<file path="src/rtl/pkt_framer_pkg.sv">
// pkt_framer_pkg
// Shared definitions for the write-side packet framer:
//   PKT_DATA_W  - stream / FIFO word width (the trailer format assumes 16)
//   TRL_WORDS   - trailer words appended after every packet (count, checksum)
//   LEN_MAX     - saturation value of the per-packet word counter
//   state_t     - framer FSM encoding
//   buf_entry_t - one skid buffer slot: {last, data}
package pkt_framer_pkg;

  localparam int PKT_DATA_W = 16;
  localparam int TRL_WORDS  = 2;
  localparam logic [PKT_DATA_W-1:0] LEN_MAX = 16'hFFFF;

  typedef enum logic [1:0] {
    ST_DATA    = 2'd0,
    ST_TRL_CNT = 2'd1,
    ST_TRL_SUM = 2'd2
  } state_t;

  typedef struct packed {
    logic                  last;
    logic [PKT_DATA_W-1:0] data;
  } buf_entry_t;

endpackage

</file>
<file path="src/rtl/axis_pkt_framer_skid.sv">
// axis_skid_buf2
// Two-entry FIFO-ordered skid buffer with a registered ready.
// Ports:
//   i_clk, i_resetn  - clock, synchronous active-low reset
//   i_push_valid     - upstream valid; a push happens when it and o_ready are high
//   i_push_data      - entry to push
//   o_ready          - registered; high when occupancy after the current edge is below DEPTH
//   i_pop            - pop the head this edge (ignored when empty)
//   o_head           - current head entry (valid when o_count != 0)
//   o_count          - current occupancy, 0..2
module axis_skid_buf2
  import pkt_framer_pkg::*;
#(
  parameter int DEPTH = 2
) (
  input  logic       i_clk,
  input  logic       i_resetn,
  input  logic       i_push_valid,
  input  buf_entry_t i_push_data,
  output logic       o_ready,
  input  logic       i_pop,
  output buf_entry_t o_head,
  output logic [1:0] o_count
);

  localparam logic [1:0] FULL_CNT = 2'(DEPTH);

  buf_entry_t r_mem [2];
  logic       r_wr_ptr;
  logic       r_rd_ptr;
  logic [1:0] r_count;
  logic       r_ready;

  logic       w_push;
  logic       w_pop;
  logic [1:0] w_count_nxt;

  assign w_push = i_push_valid & r_ready;
  assign w_pop  = i_pop & (r_count != 2'd0);

  // Simultaneous push and pop leaves occupancy unchanged.
  always_comb begin
    w_count_nxt = r_count;
    case ({w_push, w_pop})
      2'b10:   w_count_nxt = r_count + 2'd1;
      2'b01:   w_count_nxt = r_count - 2'd1;
      default: w_count_nxt = r_count;
    endcase
  end

  always_ff @(posedge i_clk) begin
    if (!i_resetn) begin
      r_wr_ptr <= 1'b0;
      r_rd_ptr <= 1'b0;
      r_count  <= 2'd0;
      r_ready  <= 1'b0;
    end else begin
      if (w_push) r_wr_ptr <= ~r_wr_ptr;
      if (w_pop)  r_rd_ptr <= ~r_rd_ptr;
      r_count <= w_count_nxt;
      // Ready looks at the occupancy the buffer will have after this edge,
      // so it can never accept into a full buffer.
      r_ready <= (w_count_nxt < FULL_CNT);
    end
  end

  // Storage needs no reset: occupancy alone decides which slots are live.
  always_ff @(posedge i_clk) begin
    if (w_push) r_mem[r_wr_ptr] <= i_push_data;
  end

  assign o_ready = r_ready;
  assign o_head  = r_mem[r_rd_ptr];
  assign o_count = r_count;

endmodule

</file>
<file path="src/rtl/axis_pkt_framer.sv">
// axis_pkt_framer
// Write-side packet framer in the wr_clk domain, directly upstream of the
// async FIFO write port. Each accepted data beat becomes one FIFO write; after
// the tlast beat two trailer words follow: the packet word count (saturating
// at 0xFFFF) and the XOR of all data words.
// Ports:
//   wr_clk, resetn       - clock, synchronous active-low reset
//   s_tdata/s_tvalid/s_tlast/s_tready - input AXI-Stream (s_tready registered)
//   fifo_afull           - FIFO almost-full; while high no write is issued
//   wr_en, wr_data       - registered FIFO write strobe and data
//   pkt_done             - one-cycle pulse together with the checksum write
//   pkt_cnt              - packets fully framed since reset (wraps)
//   len_err              - sticky: some packet exceeded 0xFFFF words
//   o_dbg_state          - current FSM state, for observation only
//
// Handshake: a beat transfers on a rising edge where s_tvalid and s_tready are
// both high; s_tdata/s_tlast are only sampled on that edge, and the source may
// change them freely otherwise. Downstream, every edge with wr_en high is one
// FIFO write; there is no ready on that side, only fifo_afull.
module axis_pkt_framer
  import pkt_framer_pkg::*;
#(
  parameter int DATA_W    = 16,
  parameter int BUF_DEPTH = 2
) (
  input  logic              wr_clk,
  input  logic              resetn,
  input  logic [DATA_W-1:0] s_tdata,
  input  logic              s_tvalid,
  output logic              s_tready,
  input  logic              s_tlast,
  input  logic              fifo_afull,
  output logic              wr_en,
  output logic [DATA_W-1:0] wr_data,
  output logic              pkt_done,
  output logic [15:0]       pkt_cnt,
  output logic              len_err,
  output state_t            o_dbg_state
);

  // Skid buffer interface
  buf_entry_t w_push_entry;
  buf_entry_t w_head;
  logic [1:0] w_count;
  logic       w_ready;

  // FSM
  state_t            r_state;
  state_t            w_state_nxt;
  logic              w_pop;
  logic              w_wr_en;
  logic [DATA_W-1:0] w_wr_data;
  logic              w_done;

  // Output and accounting registers
  logic              r_wr_en;
  logic [DATA_W-1:0] r_wr_data;
  logic              r_pkt_done;
  logic [15:0]       r_pkt_cnt;
  logic              r_len_err;
  logic [15:0]       r_len_cnt;
  logic [DATA_W-1:0] r_csum;

  assign w_push_entry.last = s_tlast;
  assign w_push_entry.data = s_tdata;

  axis_skid_buf2 #(
    .DEPTH (BUF_DEPTH)
  ) u_skid (
    .i_clk        (wr_clk),
    .i_resetn     (resetn),
    .i_push_valid (s_tvalid),
    .i_push_data  (w_push_entry),
    .o_ready      (w_ready),
    .i_pop        (w_pop),
    .o_head       (w_head),
    .o_count      (w_count)
  );

  always_ff @(posedge wr_clk) begin
    if (!resetn) r_state <= ST_DATA;
    else         r_state <= w_state_nxt;
  end

  // Any edge with fifo_afull high is a full stall: no write, no pop, state
  // and wr_data hold. The trailer states never pop, so input keeps filling
  // the buffer until ready drops.
  always_comb begin
    w_state_nxt = r_state;
    w_pop       = 1'b0;
    w_wr_en     = 1'b0;
    w_wr_data   = r_wr_data;
    w_done      = 1'b0;
    case (r_state)
      ST_DATA: begin
        if (!fifo_afull && (w_count != 2'd0)) begin
          w_pop     = 1'b1;
          w_wr_en   = 1'b1;
          w_wr_data = w_head.data;
          if (w_head.last) w_state_nxt = ST_TRL_CNT;
        end
      end
      ST_TRL_CNT: begin
        if (!fifo_afull) begin
          w_wr_en     = 1'b1;
          w_wr_data   = r_len_cnt;
          w_state_nxt = ST_TRL_SUM;
        end
      end
      ST_TRL_SUM: begin
        if (!fifo_afull) begin
          w_wr_en     = 1'b1;
          w_wr_data   = r_csum;
          w_done      = 1'b1;
          w_state_nxt = ST_DATA;
        end
      end
      default: w_state_nxt = ST_DATA;
    endcase
  end

  always_ff @(posedge wr_clk) begin
    if (!resetn) begin
      r_wr_en    <= 1'b0;
      r_wr_data  <= '0;
      r_pkt_done <= 1'b0;
      r_pkt_cnt  <= 16'd0;
      r_len_err  <= 1'b0;
      r_len_cnt  <= 16'd0;
      r_csum     <= '0;
    end else begin
      r_wr_en    <= w_wr_en;
      r_wr_data  <= w_wr_data;
      r_pkt_done <= w_done;
      if (w_pop) begin
        // Counter saturates; a word beyond 0xFFFF raises the sticky error
        // but is still folded into the checksum.
        if (r_len_cnt == LEN_MAX) r_len_err <= 1'b1;
        else                      r_len_cnt <= r_len_cnt + 16'd1;
        r_csum <= r_csum ^ w_head.data;
      end
      // Pop and checksum write are in different states, never the same edge.
      if (w_done) begin
        r_len_cnt <= 16'd0;
        r_csum    <= '0;
        r_pkt_cnt <= r_pkt_cnt + 16'd1;
      end
    end
  end

  assign s_tready    = w_ready;
  assign wr_en       = r_wr_en;
  assign wr_data     = r_wr_data;
  assign pkt_done    = r_pkt_done;
  assign pkt_cnt     = r_pkt_cnt;
  assign len_err     = r_len_err;
  assign o_dbg_state = r_state;

endmodule

</file>
<file path="config.mk">
export PLATFORM = asap7
export DESIGN_NAME = axis_pkt_framer
export DESIGN_NICKNAME = d
export VERILOG_FILES = /design/src/rtl/pkt_framer_pkg.sv /design/src/rtl/axis_pkt_framer_skid.sv /design/src/rtl/axis_pkt_framer.sv
export SDC_FILE = /design/constraint.sdc
export NUM_CORES = 1
export LEC_CHECK = 0
export BUFFER_PORTS_ARGS = -buffer_cell BUFx2_ASAP7_75t_R
export CAP_MARGIN = 0
export CORE_MARGIN = 3
export CORE_UTILIZATION = 55
export CORNER = BC
export DETAILED_ROUTE_END_ITERATION = 12
export GPL_ROUTABILITY_DRIVEN = 0
export PLACE_DENSITY_LB_ADDON = 0.1
export SLEW_MARGIN = 30
export SYNTH_ARGS = -nofsm -noshare
export SYNTH_HDL_FRONTEND = slang
export SYNTH_SLANG_ARGS = --single-unit
</file>
<file path="constraint.sdc">
# times in ps, capacitances in fF
create_clock -name wr_clk -period 320 [get_ports wr_clk]
set_input_delay 64 -clock wr_clk [delete_from_list [all_inputs] [get_ports wr_clk]]
set_output_delay 64 -clock wr_clk [all_outputs]
set_load 5 [all_outputs]
</file>
==> flow_summary.ini, run 1 <==
[hold_path]
worstHoldPathCells = 2
min_from = s_tdata[12]
worstHoldPathType = in2reg
whs_endpoint = u_skid.r_mem[1][12]

[worst_setup_path]
r2r-start = r_len_cnt[1]
slowest_delay_ps = 61
cp-start-kind = flop
r2r_cells = 5
worstPathMaxFanout = 13
required_ps = 256
crit_type = reg2out
endpoint_kind = primary output
path_buf_inv = 3
critPathArrivalTime_ps = 192
critical_path.top_delay_family = buffers and inverters
cp_cell_sequence = INVx1 > BUFx3 > BUFx2
reg2reg_slack_ps = 78
r2r-end = r_len_cnt[10]
slowest_stage = DFFHQNx1

[clock_tree]
cts-buffers-inserted = 9
root_buffer = BUFx4
ctsResizeCount = 0
cts_tree = done
postCtsSetupRepairBufs = 0
clockBufferDepth = 2
cts.clk_slew.worst_paths_ps = 25
clock_latency_ps = 52
cts_hold_buf = 0
htreeDepth = 3
cts_num_sinks = 109

[power]
p_switching_mw = 0.6690
switching_share_pct = 34.21
powerDensity_nw_per_um2 = 23880
ir_drop_uv = 7959
comb_power_share_pct = 38.2
p_int_mw = 1.286
clkPwrFrac_pct = 18.0
p_leak_nw = 50.85
sequentialPowerShare_pct = 43.8

[cells_and_area]
layout_commonest_cell = DFFHQNx1
design_area_um2 = 81.88
area_delta_synth_final_pct = 9.219
layout_common_cells = 109 x DFFHQNx1, 95 x AO21x1, 70 x INVx1
nets = 658
fin_cells = 726
diodes = 0
drive_gt1_share_pct = 24.45

[routing]
wl_per_cell_um = 1.948
postRouteAntennaNets = 0
drtIter0Drc = 133
vias_per_cell = 6.989
drt-total-wl_um = 1414
drc = 0
drt-m2-wl_um = 598
wl_m4_um = 142
dr_wl_m3_um = 623
num_vias = 5074
dr.pass1.iters = 3

[sta]
slew_headroom_pct = 67.87
skew_ps = 4.046
worst_hold_slack_ps = 24.08
worst_slack_ps = 64.27
tns_ps = 0
setup_viol = 0
slew_viol_final = 0
max_freq_mhz = 3910
rsz0062_at_grt = no
final-hold-violation-count = 0
period_minus_slack_ps = 255.7
post-route-period-util_pct = 79.92
tightest_slew_ps = 102.8

[global_route]
grt-ovfl-total = 0
grt_pass1_wl_um = 2271
grt_pass1_vias = 4645
grt_start_max_net_pins = 42
grt_usage_pct = 5.414

[placed_design]
pre_cts_ws_ps = 75.61
dp_hpwl_um = 1044
placed_cells = 710
dpl-instance-area_um2 = 79.58
io_buffers = 58

[synthesis]
synth_compound_area_share_pct = 23.53
synth_comb_area_leader = compound AO/OA/AOI/OAI gates
yosys.area_share.simple_pct = 22.87
ys_warn_count = 1
syn-instance-count = 597
synth_xor_area_share_pct = 3.423
syn_avg_cell_area_um2 = 0.1256
synth-seq-cells = 109
netlist_area_um2 = 74.97
synth_nets = 618
synth.distinct_cells = 26
seq_area_frac_synth_pct = 42.40
synthAdderAreaFrac_pct = 0

[floorplanning]
ioPinCount = 59
initial_core_util_pct = 56.94
coreArea_um2 = 131.7
row_count = 42
die_height_um = 17.68
die_width_um = 17.68
dieArea_um2 = 312.4

[job]
drv_cap = 0

[run_status]
status = completed
cells by family (layout without fill, tap and decap cells):
family	Yosys count	after routing
buffers and inverters	107	152
DFF	109	109
xor gates and xnor gates	16	16
AOI/OAI and AO/OA	175	175
and+or+nand+nor	190	190
power groups by stage:
stage	Combinational, mW	Clock (mW)	Sequential [mW]
after floorplan	0.663	0	0.872
after global placement	0.743	0	0.878
after detailed placement	0.748	0	0.880
after CTS	0.751	0.354	0.857
after global routing	0.789	0.368	0.866
final	0.747	0.352	0.857
Yosys cell counts (all sizes together):
cell type | instances | share of area (%)
AND4 | 3 | 0.41
AO32 | 16 | 2.5
NOR3 | 1 | 0.21
OR2 | 9 | 1.1
NOR2 | 42 | 4.9
OR5 | 6 | 0.95
AO21 | 95 | 11
DFFHQN | 109 | 42
OR4 | 10 | 1.4
INV | 70 | 4.1
OA211 | 8 | 1.2
XOR2 | 2 | 0.43
NAND2 | 12 | 1.4
XNOR2 | 14 | 3.0
OAI21 | 48 | 7.5
OR3 | 38 | 4.4
OA21 | 2 | 0.27
AOI21 | 5 | 0.78
AND2 | 37 | 4.4
AO33 | 1 | 0.19
AND3 | 32 | 3.7
BUF | 37 | 3.7
through the flow:
step	total power, mW	util [%]
2_1_floorplan	1.535	-
3_3_place_gp	1.621	60.44
3_5_place_dp	1.629	60.44
4_1_cts	1.962	62.19
5_1_grt	2.023	62.19
6_report	1.956	62.19
cell type report:
type / instances / area, um^2
clock inverters: 4 / 0.3937
clock buffers: 12 / 1.910
flip-flops and latches: 109 / 31.78
well taps: 84 / 2.449
multi-input cells: 381 / 37.35
fillers: 721 / 49.78
inverters: 70 / 3.062
repair buffers: 66 / 4.928
layer usage:
layer,GRT usage (%),share of wire [%]
M7,0,0
M6,0,0
M5,1.801,3.5
M4,2.088,10
M3,9.840,44
M2,12.67,42
worst max path at each step:
stage | end | cells past startpoint | from
2_1_floorplan | r_len_cnt[10] | 6 | r_len_cnt[1]
3_3_place_gp | pkt_cnt[14] | 5 | fifo_afull
3_5_place_dp | pkt_cnt[14] | 5 | fifo_afull
4_1_cts | o_dbg_state[1] | 3 | o_dbg_state[1]
5_1_grt | o_dbg_state[1] | 3 | o_dbg_state[1]
6_report | o_dbg_state[1] | 3 | o_dbg_state[1]
sequential cells by signal, summed over array words and instances (netlist names), named ones only:
register	flops
u_skid.r_mem	34
pkt_cnt	16
r_csum	16
r_len_cnt	16
wr_data	16
o_dbg_state	2
u_skid.o_count	2
len_err	1
pkt_done	1
u_skid.o_ready	1
u_skid.r_rd_ptr	1
u_skid.r_wr_ptr	1
wr_en	1
Note: power is estimated with default switching activity, not from simulation.
==> run 2, diff against run 1 <==
Settings changed: CORE_UTILIZATION 55 to 53.
Clock period 320 ps to 220 ps, I/O delays scaled along.
==> run 2 against run 1 <==
Against the previous run:
- die area increased by 2.5%
- register-to-register slack worse by 62 ps
- cell area grew 3.6%
- via count is 0.32% higher
- clock skew up 0.33 ps
- critical endpoint is now o_dbg_state[0]
- clock power rose by 40%
==> flow_summary.ini, run 2 (same netlist as run 1, synthesis figures left out) <==
[worst_setup_path]
crit_type = reg2out
cp-start-kind = flop
critPathArrivalTime_ps = 168
r2r_cells = 6
worstPathMaxFanout = 30
r2r-start = r_len_cnt[2]
required_ps = 176
endpoint_kind = primary output
reg2reg_slack_ps = 16
r2r-end = r_len_cnt[3]

[cells_and_area]
largest_reg_flops = 34
area_delta_synth_final_pct = 13.19
layout_commonest_cell = DFFHQNx1
design_area_um2 = 84.86
layout_common_cells = 108 x DFFHQNx1, 95 x AO21x1, 69 x INVx1
final-seq-area_um2 = 31.80
nets = 686
fin_cells = 756
diodes = 0
top_register = u_skid.r_mem
drive_gt1_share_pct = 28.06
multi_input_area_um2 = 37.37
fillers = 753

[job]
drv_cap = 0

[hold_path]
worstHoldPathCells = 2
whs_endpoint = u_skid.r_mem[1][7]
worstHoldPathType = in2reg
min_from = s_tdata[7]

[routing]
dr_wl_m3_um = 640
vias_per_cell = 6.733
drc = 0
num_vias = 5090
wl_m4_um = 125
drtIter0Drc = 140
drt-m2-wl_um = 620
wl_per_cell_um = 1.903
drt-total-wl_um = 1439
postRouteAntennaNets = 0
dr.pass1.iters = 4
top_layer = M5

[clock_tree]
root_buffer = BUFx4
clockBufferDepth = 2
cts_tree = done
cts_num_sinks = 109
cts.clk_slew.worst_paths_ps = 24
cts-buffers-inserted = 9
htreeDepth = 3
postCtsSetupRepairBufs = 0
clock_latency_ps = 51

[sta]
slew_headroom_pct = 69.85
rsz0062_at_grt = no
tightest_slew_ps = 96.49
max_freq_mhz = 4711
setup_viol = 0
period_minus_slack_ps = 212.3
slew_viol_final = 0
post-route-period-util_pct = 96.48
worst_slack_ps = 7.738
final-hold-violation-count = 0
skew_ps = 4.372
tns_ps = 0

[power]
powerDensity_nw_per_um2 = 33670
total_power_mw = 2.857
p_leak_nw = 55.29
ir_drop_uv = 11830

[global_route]
grt_pass1_vias = 4710
grt_pass1_wl_um = 2310
grt_usage_pct = 5.473
grt-ovfl-total = 0
grt_start_max_net_pins = 36

[placed_design]
dp_hpwl_um = 1084
dpl-instance-area_um2 = 82.35
pre_cts_ws_ps = 14.65
placed_cells = 740
io_buffers = 58

[floorplanning]
initial_core_util_pct = 54.60
row_count = 43
die_width_um = 17.89
dieArea_um2 = 320.2
ioPinCount = 59
coreArea_um2 = 137.3
die_height_um = 17.89

[run_status]
status = completed
[run 2: changes by cell type in the layout (fill, tap and decap cells not counted), moves of 2 or more]
| cell | delta |
|---|---|
| INVx5 | -2 |
| BUFx6f | +5 |
| BUFx4f | +2 |
| BUFx3 | +22 |
[run 2: stage by stage]
stage | hold slack (ps) | utilization, %
final | 4.295 | 61.80
after global routing | 1.090 | 61.80
after CTS | 2.823 | 61.77
after detailed placement | 37.75 | 59.98
after global placement | 36.40 | 59.98
after floorplan | 35.34 | -
[run 2: layout make-up]
type / instances / area share, %
Sequential cell: 109 / 37.47
Clock inverter: 3 / 0.6873
Timing Repair Buffer: 94 / 9.072
Tap cell: 86 / 2.955
Multi-Input combinational cell: 381 / 44.04
Inverter: 70 / 3.625
Clock buffer: 13 / 2.148
[run 2: critical path: stages (launching register included)]
cell and delay, ps:
DFFHQNx1 47, INVx2 13, BUFx6f 20, BUFx2 28
[run 2: metal layers]
metal / global-route usage (%) / up-vias
M1: - / 2156
M5: 1.720 / 0
M6: 0 / 0
M4: 2.296 / 50
M3: 10.04 / 211
M2: 12.64 / 2673
M7: 0 / -
[run 2: timing repair]
item	CTS	global route
pin swaps	0	0
hold buffers	0	0
resized for setup	3	2
endpoints found under the setup margin	1	2
[run 2: how the worst max path moves through the flow]
stage,to,cells after the start,slack (ps),startpoint
2_1_floorplan,r_len_cnt[10],6,-0.8,r_len_cnt[0]
3_3_place_gp,r_len_cnt[3],6,16,r_len_cnt[4]
3_5_place_dp,r_len_cnt[3],6,15,r_len_cnt[3]
4_1_cts,o_dbg_state[0],3,3,o_dbg_state[0]
5_1_grt,o_dbg_state[1],3,2,o_dbg_state[1]
6_report,o_dbg_state[0],3,8,o_dbg_state[0]
[run 2: power breakdown]
group	total (mW)	internal, mW	leakage, nW	switching [mW]
registers	1.24	1.11	17.6	0.127
logic	1.13	0.544	35.8	0.582
clock network	0.494	0.226	1.86	0.268
==> run 3, diff against run 2 <==
Settings changed: SETUP_SLACK_MARGIN from default to 40.0.
==> run 3 against run 2 <==
Against the previous run:
- power rose by 1.4%
- largest power group unchanged
- hold slack got worse by 2.7 ps
- combinational power rose by 8%
==> flow_summary.ini, run 3 (same netlist as run 1, synthesis figures left out) <==
[hold_path]
whs_endpoint = u_skid.r_mem[0][10]
min_from = s_tdata[10]
worstHoldPathType = in2reg
worstHoldPathCells = 2

[clock_tree]
cts_tree = done
cts.clk_slew.worst_paths_ps = 28
cts-buffers-inserted = 9
cts_num_sinks = 109
root_buffer = BUFx4
htreeDepth = 3
clockBufferDepth = 2
clock_latency_ps = 54

[placed_design]
dpl-instance-area_um2 = 82.60
pre_cts_ws_ps = 12.93
placed_cells = 741
io_buffers = 58
dp_hpwl_um = 1072

[power]
p_leak_nw = 63.23
powerDensity_nw_per_um2 = 31980
total_power_mw = 2.896
ir_drop_uv = 12100

[routing]
dr.pass1.iters = 4
drt-total-wl_um = 1572
wl_per_cell_um = 1.960
num_vias = 5428
drc = 0
wl_m4_um = 148
dr_wl_m3_um = 731
postRouteAntennaNets = 0
drt-m2-wl_um = 630
vias_per_cell = 6.768
drtIter0Drc = 130

[sta]
period_minus_slack_ps = 198.1
max_freq_mhz = 5048
rsz0062_at_grt = yes
slew_viol_final = 0
setup_viol = 0
worst_hold_slack_ps = 1.644
tns_ps = 0
post-route-period-util_pct = 90.05
worst_slack_ps = 21.89
tightest_slew_ps = 91.46
skew_ps = 4.769
final-hold-violation-count = 0
slew_headroom_pct = 71.42

[cells_and_area]
nets = 732
fin_cells = 802
postLayoutCoreUtil_pct = 65.96
drive_gt1_share_pct = 33.94
layout_common_cells = 107 x DFFHQNx1, 95 x AO21x1, 65 x INVx1
top_register = u_skid.r_mem
area_delta_synth_final_pct = 20.79
design_area_um2 = 90.56
diodes = 0
layout_commonest_cell = DFFHQNx1
largest_reg_flops = 34

[global_route]
grt_usage_pct = 5.737
grt_pass1_wl_um = 2400
grt-ovfl-total = 0
grt_start_max_net_pins = 38
grt_pass1_vias = 4910

[worst_setup_path]
required_ps = 266
endpoint_kind = flop
cp-start-kind = flop
worstPathMaxFanout = 6
r2r-start = r_len_cnt[4]
reg2reg_slack_ps = 22
r2r_cells = 6
crit_type = reg2reg
r2r-end = r_len_cnt[3]
slowest_stage = OR5x2
cp_cell_sequence = OR5x2 > OR3x2 > BUFx6f > OA211x2 > XNOR2x2 > AND2x2
critPathArrivalTime_ps = 244
slowest_delay_ps = 41

[floorplanning]
die_height_um = 17.89
initial_core_util_pct = 54.60
ioPinCount = 59
dieArea_um2 = 320.2
coreArea_um2 = 137.3
row_count = 43
die_width_um = 17.89

[job]
drv_cap = 0

[run_status]
status = completed
[run 3: cell types whose count changed in the layout (fill, tap and decap cells not counted), moves of 3 or more]
| cell | previous run | this run |
|---|---|---|
| INVx1 | 69 | 65 |
| BUFx2 | 58 | 54 |
| BUFx6f | 5 | 17 |
| AND2x4 | 1 | 5 |
| INVx2 | 1 | 4 |
| BUFx3 | 30 | 62 |
[run 3: final cells by class]
class                      instances  area [um^2]
clock buffer                       9       0.9185
clock inverter                     7        1.545
fill                             764        46.74
inverter                          70        3.149
multi-input combinational        384        38.04
sequential                       109        31.81
tap                               86        2.508
timing repair buffer             137        12.58
[run 3: worst max-delay path by stage]
stage,start,to,depth (start not counted),slack (ps)
finish,r_len_cnt[4],r_len_cnt[3],6,22
global route,r_len_cnt[4],r_len_cnt[3],6,17
CTS,r_len_cnt[3],r_len_cnt[3],6,23
detailed placement,r_len_cnt[3],r_len_cnt[3],6,13
global placement,r_len_cnt[4],r_len_cnt[3],6,14
floorplan,r_len_cnt[0],r_len_cnt[10],6,0.3
[run 3: what timing repair did]
item                                    in CTS  in global routing
gates resized for setup                     28                 25
pin swaps                                   16                 27
endpoints found under the setup margin      35                 71
hold buffers                                 0                  6
endpoints found under the hold margin        0                  8
setup buffers                               17                 15
gates cloned                                 6                  1
[run 3: per-layer routing]
metal / GRT usage (%) / part of all wire (%)
M3: 10.70 / 47
M4: 2.673 / 9.4
M6: 0 / 0
M7: 0 / 0
M2: 12.84 / 40
M5: 1.782 / 3.9
[run 3: power breakdown]
group | switching, mW | internal, mW | leakage [nW]
clock network | 0.302 | 0.136 | 1.45
registers | 0.127 | 1.11 | 17.7
logic | 0.615 | 0.605 | 44.1
total | 1.04 | 1.85 | 63.2
[run 3: critical path, delay by kind of cell, from the launching register on]
kind / cells / cell delay [ps]
xor gates and xnor gates: 1 / 21
DFF: 1 / 41
buffers and inverters: 1 / 18
and+or+nand+nor: 3 / 88
AOI/OAI and AO/OA: 1 / 24
